--- config.mk ---
export PLATFORM = asap7
export DESIGN_NAME = fetch_unit
export DESIGN_NICKNAME = d
export VERILOG_FILES = /design/src/rtl/fetch_pkg.sv /design/src/rtl/fetch_fifo.sv /design/src/rtl/fetch_unit.sv
export SDC_FILE = /design/constraint.sdc
export NUM_CORES = 1
export LEC_CHECK = 0
export BUFFER_PORTS_ARGS = -buffer_cell BUFx3_ASAP7_75t_R
export CORE_UTILIZATION = 55
export CORNER = WC
export CTS_CLUSTER_SIZE = 40
export DETAILED_ROUTE_END_ITERATION = 8
export GPL_TIMING_DRIVEN = 1
export PLACE_DENSITY = 0.78
export SETUP_SLACK_MARGIN = 5.0
export SLEW_MARGIN = 20
export SYNTH_ARGS = -nofsm -noshare
export SYNTH_HDL_FRONTEND = slang
export SYNTH_SLANG_ARGS = --single-unit
--- constraint.sdc ---
# times in ps, capacitances in fF
create_clock -name clk -period 500 [get_ports clk]
set_input_delay 50 -clock clk [delete_from_list [all_inputs] [get_ports clk]]
set_output_delay 50 -clock clk [all_outputs]
set_load 2 [all_outputs]
--- src/rtl/fetch_pkg.sv ---
// rtl/fetch_pkg.sv - shared types and constants for the instruction-fetch stage
package fetch_pkg;

  localparam int XLEN_DEFAULT = 32;

  typedef enum logic [1:0] {
    IDLE = 2'd0,
    REQ  = 2'd1,
    WAIT = 2'd2
  } fetch_state_t;

  typedef struct packed {
    logic [XLEN_DEFAULT-1:0] pc;
    logic [XLEN_DEFAULT-1:0] instr;
    logic                    misalign;
  } fetch_entry_t;

endpackage

--- src/rtl/fetch_fifo.sv ---
// rtl/fetch_fifo.sv - synchronous output FIFO with async reset and synchronous clear
module fetch_fifo #(
  parameter int WIDTH = 64,
  parameter int DEPTH = 2
) (
  input  logic                   clk,
  input  logic                   rst_n,
  input  logic                   clear,
  input  logic                   push,
  input  logic [WIDTH-1:0]       push_data,
  input  logic                   pop,
  output logic [WIDTH-1:0]       head,
  output logic                   empty,
  output logic [$clog2(DEPTH):0] count
);

  localparam int AW = $clog2(DEPTH);
  localparam logic [AW:0] DEPTH_C = (AW+1)'(DEPTH);

  logic [WIDTH-1:0] mem [DEPTH];
  logic [AW-1:0]    wr_ptr;
  logic [AW-1:0]    rd_ptr;
  logic             full;
  logic             do_push;
  logic             do_pop;

  assign full    = (count == DEPTH_C);
  assign empty   = (count == '0);
  assign do_push = push && (!full || pop);
  assign do_pop  = pop && !empty;
  // Reads as zero when empty so the decode-side outputs are clean after reset/flush.
  assign head    = empty ? '0 : mem[rd_ptr];

  always_ff @(posedge clk or negedge rst_n) begin
    if (!rst_n) begin
      wr_ptr <= '0;
      rd_ptr <= '0;
      count  <= '0;
    end else if (clear) begin
      wr_ptr <= '0;
      rd_ptr <= '0;
      count  <= '0;
    end else begin
      if (do_push) wr_ptr <= wr_ptr + 1'b1;
      if (do_pop)  rd_ptr <= rd_ptr + 1'b1;
      case ({do_push, do_pop})
        2'b10:   count <= count + 1'b1;
        2'b01:   count <= count - 1'b1;
        default: count <= count;
      endcase
    end
  end

  always_ff @(posedge clk) begin
    if (do_push && !clear) mem[wr_ptr] <= push_data;
  end

endmodule

--- src/rtl/fetch_unit.sv ---
// rtl/fetch_unit.sv - single-outstanding instruction fetch with {pc, instr} output buffer
// Optional FETCH_MISALIGN_TRAP_EN: misaligned PCs bypass memory and push a trap entry.
module fetch_unit
  import fetch_pkg::*;
#(
  parameter int XLEN       = XLEN_DEFAULT,
  parameter int FIFO_DEPTH = 2
) (
  input  logic            clk,
  input  logic            rst_n,
  input  logic [XLEN-1:0] pc_in,
  input  logic            pc_valid,
  output logic            pc_ready,
  input  logic            flush,
  output logic            imem_req_valid,
  input  logic            imem_req_ready,
  output logic [XLEN-1:0] imem_addr,
  input  logic            imem_rsp_valid,
  input  logic [XLEN-1:0] imem_rsp_data,
  output logic            instr_valid,
  input  logic            instr_ready,
  output logic [XLEN-1:0] instr_data,
  output logic [XLEN-1:0] instr_pc
`ifdef FETCH_MISALIGN_TRAP_EN
  ,
  output logic            instr_misalign
`endif
);

  localparam logic [1:0] S_IDLE = IDLE;
  localparam logic [1:0] S_REQ  = REQ;
  localparam logic [1:0] S_WAIT = WAIT;
  localparam int CW = $clog2(FIFO_DEPTH) + 1;
`ifdef FETCH_MISALIGN_TRAP_EN
  localparam int EW = 2*XLEN + 1;
`else
  localparam int EW = 2*XLEN;
`endif

  logic [1:0]      state;
  logic [XLEN-1:0] pc_q;
  logic            drop;
  logic            accept;
  logic            misaligned;
  logic            fifo_push;
  logic [EW-1:0]   push_data;
  logic [EW-1:0]   head;
  logic            fifo_empty;
  logic [CW-1:0]   fifo_count;

  // A slot is reserved at acceptance, so the eventual push can never overflow.
  assign pc_ready       = rst_n && (state == S_IDLE) && !flush && (fifo_count < CW'(FIFO_DEPTH));
  assign accept         = pc_valid && pc_ready;
  assign imem_req_valid = (state == S_REQ);
  assign imem_addr      = imem_req_valid ? {pc_q[XLEN-1:2], 2'b00} : '0;

`ifdef FETCH_MISALIGN_TRAP_EN
  assign misaligned = (pc_in[1:0] != 2'b00);
`else
  assign misaligned = 1'b0;
`endif

  always_comb begin
    fifo_push = 1'b0;
    push_data = '0;
    if (state == S_WAIT && imem_rsp_valid && !drop && !flush) begin
      fifo_push = 1'b1;
`ifdef FETCH_MISALIGN_TRAP_EN
      push_data = {1'b0, pc_q, imem_rsp_data};
`else
      push_data = {pc_q, imem_rsp_data};
`endif
    end
`ifdef FETCH_MISALIGN_TRAP_EN
    else if (accept && misaligned) begin
      fifo_push = 1'b1;
      push_data = {1'b1, pc_in, {XLEN{1'b0}}};
    end
`endif
  end

  always_ff @(posedge clk or negedge rst_n) begin
    if (!rst_n) begin
      state <= S_IDLE;
      pc_q  <= '0;
      drop  <= 1'b0;
    end else begin
      case (state)
        S_IDLE: begin
          if (accept && !misaligned) begin
            pc_q  <= pc_in;
            state <= S_REQ;
          end
        end
        S_REQ: begin
          // A flushed request is still completed; only its response is dropped.
          if (flush)          drop  <= 1'b1;
          if (imem_req_ready) state <= S_WAIT;
        end
        S_WAIT: begin
          if (imem_rsp_valid) begin
            drop  <= 1'b0;
            state <= S_IDLE;
          end else if (flush) begin
            drop <= 1'b1;
          end
        end
        default: state <= S_IDLE;
      endcase
    end
  end

  fetch_fifo #(
    .WIDTH (EW),
    .DEPTH (FIFO_DEPTH)
  ) u_fifo (
    .clk       (clk),
    .rst_n     (rst_n),
    .clear     (flush),
    .push      (fifo_push),
    .push_data (push_data),
    .pop       (instr_valid && instr_ready),
    .head      (head),
    .empty     (fifo_empty),
    .count     (fifo_count)
  );

  assign instr_valid = !fifo_empty;
  assign instr_data  = head[XLEN-1:0];
  assign instr_pc    = head[2*XLEN-1:XLEN];
`ifdef FETCH_MISALIGN_TRAP_EN
  assign instr_misalign = head[2*XLEN];
`endif

endmodule

## Yosys cells after proc, flatten, opt, wreduce, memory -nomap -nowiden

Memory sizes are Yosys's and may differ from the RTL's.
Index checks and enable logic that the tools add are counted.

- Add/sub/neg operators: 4
- $lt $le $gt $ge: 1
- Equal/unequal tests: 8
- Mux-type cells: 19
- Reduce and logical (&&, ||, !) cells: 24

Operators with widths:

| kind | number |
|---|---|
| 64-bit 2-to-1 mux | 2 |
| 32-bit 2-to-1 mux | 1 |
| 1-bit logical AND | 11 |
| 1-bit 2-to-1 mux | 9 |
| 2-bit 2-to-1 mux | 4 |
| 2-bit == test, second input constant | 3 |
| 2-bit one-hot mux with 3 select lines | 1 |
| 2-bit nonzero test | 3 |
| 2-bit by 1-bit == test with 1-bit output, second input constant | 2 |
| 1-bit zero test | 4 |
| 2-bit zero test | 2 |
| 2-bit != test, second input constant | 2 |
| 2-bit one-hot mux with 2 select lines | 1 |
| 3-bit AND reduction | 1 |
| 3-bit nonzero test | 1 |
| 1-bit adder, second input constant | 2 |
| 2-bit by 1-bit adder with 2-bit output, second input constant | 1 |
| 2-bit less-than comparator, second input constant | 1 |
| 2-bit by 1-bit != test with 1-bit output, second input constant | 1 |
| 1-bit one-hot mux with 2 select lines | 1 |
| 2-bit AND reduction | 1 |
| 2-bit by 1-bit subtractor with 2-bit output, second input constant | 1 |
| 1-bit logical OR | 1 |

- Bits in registers: 39
- Memory bits (writable): 128
- Output and inout port bits: 99
- Word-level logic and storage cells: 63
- Memories kept: 1

Memories:

| memory | words | width | rd ports | clocked after Yosys merged registers in | wr ports | RTL line | source |
|---|---|---|---|---|---|---|---|
| u_fifo.mem | 2 | 64 | 1 | 0 | 1 | fetch_fifo.sv:20 | `logic [WIDTH-1:0] mem [DEPTH];` |

## Longest topological paths before layout

- Word-level depth: 9
- Mapped depth: 7

## Hierarchy

From an unflattened synthesis, not the netlist that was laid out.

- Cells, all modules: 1084
- Area total of the unflattened synthesis: 134.165 um2

Modules (own cells, without submodules):

| module | times used | cells each | area each (um2) | sequential area each (um2) |
|---|---|---|---|---|
| fetch_fifo | 1 | 807 | 96.520 | 38.841 |
| fetch_unit | 1 | 277 | 37.646 | 13.268 |

## Worst setup path before layout

No wires, ideal clock.

- Path kind: register to register
- From: reg state[1]
- To: reg u_fifo.count[1]
- Arrival: 357.6 ps
- Required time: 467.0 ps
- Slack: 109.3 ps
- Cell stages (with the launch flop): 7
- Path buffers: 2
- Clock period less this slack: 390.7 ps
- Path through: DFFASRHQNx1 > INVx2 > AND5x2 > BUFx12f > BUFx12f > AND5x1 > OR3x2

- Longest elaborated chain between the ends: 9
- Elaborated cells on any way between the ends: 11
- Those cells by class: eq/ne (3); mux (3); reduce/logical (5)

RTL lines:

| element | RTL line | source |
|---|---|---|
| start: declaration | fetch_unit.sv:40 | `logic [1:0] state;` |
| start signal: assignment | fetch_unit.sv:84 | `state <= S_IDLE;` |
| start signal: assignment | fetch_unit.sv:92 | `state <= S_REQ;` |
| start signal: assignment | fetch_unit.sv:98 | `if (imem_req_ready) state <= S_WAIT;` |
| 2-bit == test * | fetch_unit.sv:66 | `if (state == S_WAIT && imem_rsp_valid && !drop && !flush) begin` |
| 1-bit logical AND * (3 in a row) | fetch_unit.sv:66 |  |
| 1-bit 2-to-1 mux * | fetch_unit.sv:66 |  |
| 1-bit logical AND * | fetch_fifo.sv:29 | `assign do_push = push && (!full \|\| pop);` |
| 2-bit by 1-bit == test with 1-bit output or 2-bit == test (tied branches) | fetch_fifo.sv:46 | `case ({do_push, do_pop})` |
| 2-bit one-hot mux with 2 select lines | fetch_fifo.sv:46 |  |
| 2-bit 2-to-1 mux | fetch_fifo.sv:39 | `end else if (clear) begin` |
| end signal: assignment | fetch_fifo.sv:47 | `2'b10: count <= count + 1'b1;` |
| end signal: assignment | fetch_fifo.sv:48 | `2'b01: count <= count - 1'b1;` |
| end signal: assignment | fetch_fifo.sv:49 | `default: count <= count;` |
| end: declaration | fetch_fifo.sv:14 | `output logic [$clog2(DEPTH):0] count` |

Every way passes the cells marked *; elsewhere a longest branch is shown, timed or not.
A chain may end at the register's enable or synchronous reset.

## Final worst setup path

- From: reg u_fifo.rd_ptr
- To: out instr_pc[31]

- Longest elaborated chain between the ends: 2

RTL lines:

| element | RTL line | source |
|---|---|---|
| start: declaration | fetch_fifo.sv:22 | `logic [AW-1:0] rd_ptr;` |
| start signal: assignment | fetch_fifo.sv:45 | `if (do_pop) rd_ptr <= rd_ptr + 1'b1;` |
| memory 2 x 64 bit | n/a |  |
| 64-bit 2-to-1 mux | fetch_fifo.sv:32 | `assign head = empty ? '0 : mem[rd_ptr];` |
| end: declaration | fetch_unit.sv:23 | `output logic [XLEN-1:0] instr_pc` |

Every way passes these cells.

==> out/results.txt <==
Data arrives at the worst endpoint at 437 ps. Per-cell routed wire length: 1.85 um. The number of cells after detailed placement is 1126. The tools report the final sum of negative setup slack as 0 ps. The placement row count came out at 54. The top achievable clock speed was 2060 MHz; the synthesis-to-finish area growth was 22.4%. The number of hold violations in the final report came out at 0.

Across the routed clock network, the largest skew measured is 8.42 ps. The worst setup path is launched from a flip-flop. After synthesis, the netlist uses 30 different library cells. The max-slew violation count was 0. The die is 16.7 um wide. Global routing finished with a remaining overflow of 0. The tools report the total length of routed wires as 2440 um. After synthesis, the cell types taking the most area are DFFHQNx1 31%, DFFASRHQNx1 12%, AND3x1 9.7%. The worst path required time was 450 ps; the count of warnings emitted by yosys was 1. The number of violations reported at the end of detailed-routing iteration 0 was 223; the fraction of M4 tracks used by global routing was 3.17%.

The number of input and output port buffers inserted was 167. In the routed design, unresolved DRC markers number 0. The remaining antenna violation count after routing came out at 0. Summed over all instances, the cell type with the most area after synthesis is DFFHQNx1. In this run the number of H-tree levels came out at 4.

The layout cell share with drive strength beyond 1 is 39.8%, and the antenna diode count is 0. The number of failing setup endpoints in the final timing report was 0. Across the whole layout, storage elements account for 52.1 um^2. The initial core utilization is 55.8%, and the final non-filler cell area is 146 um^2. The mapped cell area was 119 um^2; the power per cell area was 6650 nW/um^2.

The net count of the finished layout is 1263. The floorplan step defined a die boundary enclosing 280 um^2. The clock sink count is 167. Setup repair after global routing could not meet its margin everywhere.

In this run the standard cell core region covers 214 um^2. The logs give 0.00232 V for the worst vdd rail ir drop and 1056 for the number of filler cells placed in the layout. The library cell used as clock root buffer was BUFx4. Across all layers, the routed design uses 8752 vias. The tools report the post-placement cell area as 129 um^2. The mean number of vias per cell is 6.67, and the final worst hold slack is 5.38 ps. The smallest clock period supported by the final layout is computed as 487 ps. The run gives 17 as the total CTS buffers. After synthesis the netlist holds a flip-flop and latch count of 167. Path category of the worst min-delay check: in2reg.

Number of buffers between clock root and the deepest sink: 2. The post-DP HPWL came out at 1520 um. The multi-input combinational cells in the finished layout cover a total of 50.0 um^2. The first global-routing pass estimated 3860 um of wire. Number of cells produced by synthesis: 928.

The die is 16.7 um tall. The share of the cycle needed by the critical path after routing came out at 97.3%. Clock-pin slew was measured on the worst setup and hold paths at 25 ps. The M3 demand-to-capacity share in global routing is 20.8%, and the largest fanout of any net on the critical path is 62. The run gives 69 as the maximum number of pins on one net before global-route repair.

A synthesized cell averages 0.129 um^2. STA classifies the critical path endpoint as an output pin. The logs give 125 ps for the latest clock arrival within the worst-skew pair and 170 for the I/O pin count. The top cell type's share of synthesized area was 31.2%. The run gives 4 as the number of iterations in the first detailed-routing pass. The via count of the first global-routing pass is 8071, and the overall routing resource usage is 10.5%. Headroom to the max-slew limit came out at 33.7%.

The final weighted congestion in routability-driven placement was 0.542; the non-filler instance count after layout was 1313. The M2 demand-to-capacity share in global routing came out at 24.3%. Slew of the pin with the lowest slew margin: 212 ps.

The run finished with clean final reports. The static leakage came out at 2010 nW. TritonCTS built the clock tree.

For the sequential element share of the synthesized area, the log shows 43.6%. Most heavily used metal layer in global routing: M2. By startpoint and endpoint, the worst setup path is classified as reg2out. Max-cap violations in this run came to 0.
[final timing paths]
| path | startpoint | slack (ps) | endpoint | depth (start not counted) |
|---|---|---|---|---|
| setup reg to reg | state[0] | 43 | u_fifo.mem[0][9] | 5 |
| min in group asynchronous | rst_n | 18 | pc_q[17] | 5 |
| hold reg to reg | u_fifo.mem[1][43] | 78 | u_fifo.mem[1][43] | 1 |
| max in group asynchronous | rst_n | 377 | pc_q[5] | 5 |
| hold / removal | imem_rsp_data[30] | 5 | u_fifo.mem[0][30] | 4 |
| setup / recovery | u_fifo.rd_ptr | 13 | instr_pc[31] | 4 |
[synth_stat cells, drive strengths merged]
cell type and n:
BUF 141, AND3 133, DFFHQN 128, INV 105, AO21 100, NAND2 68, AOI21 67, OA211 64
NOR2 62, DFFASRHQN 39, OR3 6, AND5 3, AND2 2, OA21 2, OA31 2, AND4 1
AOI22 1, OAI21 1, OR4 1, TIEHI 1, TIELO 1
[routing by layer]
layer | wire length [um] | share of wire [%]
M2 | 928 | 38
M3 | 1170 | 48
M4 | 255 | 10
M5 | 82 | 3.4
M6 | 0 | 0
M7 | 0 | 0
[layout by cell type (no fill, tap or decap), types with 23 or more instances in the layout]
cell,instances
AND3x1,133
AO21x1,77
AO21x2,23
AOI21x1,67
BUFx2,165
BUFx3,173
DFFASRHQNx1,39
DFFHQNx1,128
INVx1,102
NAND2x1,66
NOR2x1,62
OA211x2,64
TIEHIx1,39
[flip-flops by register name, summed over array words and instances, names as in the netlist]
signal,flops
state,2
u_fifo.rd_ptr,1
drop,1
pc_q,32
u_fifo.count,2
u_fifo.wr_ptr,1
u_fifo.mem,128
[where the power goes]
| part | internal [W] | total (W) | switching (W) |
|---|---|---|---|
| clock network | 0.000162 | 0.000285 | 0.000123 |
| registers | 0.000431 | 0.000502 | 0.0000705 |
| logic | 0.000110 | 0.000185 | 0.0000741 |
[timing repair]
action	CTS	global route
gates cloned	0	0
endpoints found under the setup margin	91	84
setup buffers	3	2
gates resized for setup	7	5
pin swaps	0	1
endpoints found under the hold margin	109	11
hold buffers	141	9
[kinds of logic (layout without fill, tap and decap cells)]
group | after synthesis | in the layout | share of synthesized area (%)
AND/OR/NAND/NOR | 276 | 276 | 20.7
buffers and inverters | 246 | 484 | 14.5
AO/OA/AOI/OAI | 237 | 237 | 21.1
flip-flops | 167 | 167 | 43.6
other | 2 | 41 | 0.0732
[stage by stage]
stage               util, %  power (W)  setup slack (ps)
global route           68.3    0.00100             -4.00
CTS                    67.9   0.000972             -2.30
detailed placement     60.1   0.000677              56.5
finish                 68.3   0.000972              13.4
floorplan                 -   0.000640               109
global placement       60.1   0.000673              62.7
[layout make-up]
class	instances	share of cell area, %
clock buffer	23	3.21
multi-input combinational	513	34.2
clock inverter	9	0.768
timing repair buffer	347	19.6
tap	108	2.15
tie	41	1.23
sequential	167	35.6
inverter	105	3.19
[critical path, cell delays in order (launching register included)]
cell         delay, ps
DFFASRHQNx1         99
BUFx8               75
NAND2x1             38
OA211x2             47
BUFx3               31
(Power assumes the default switching activity.)
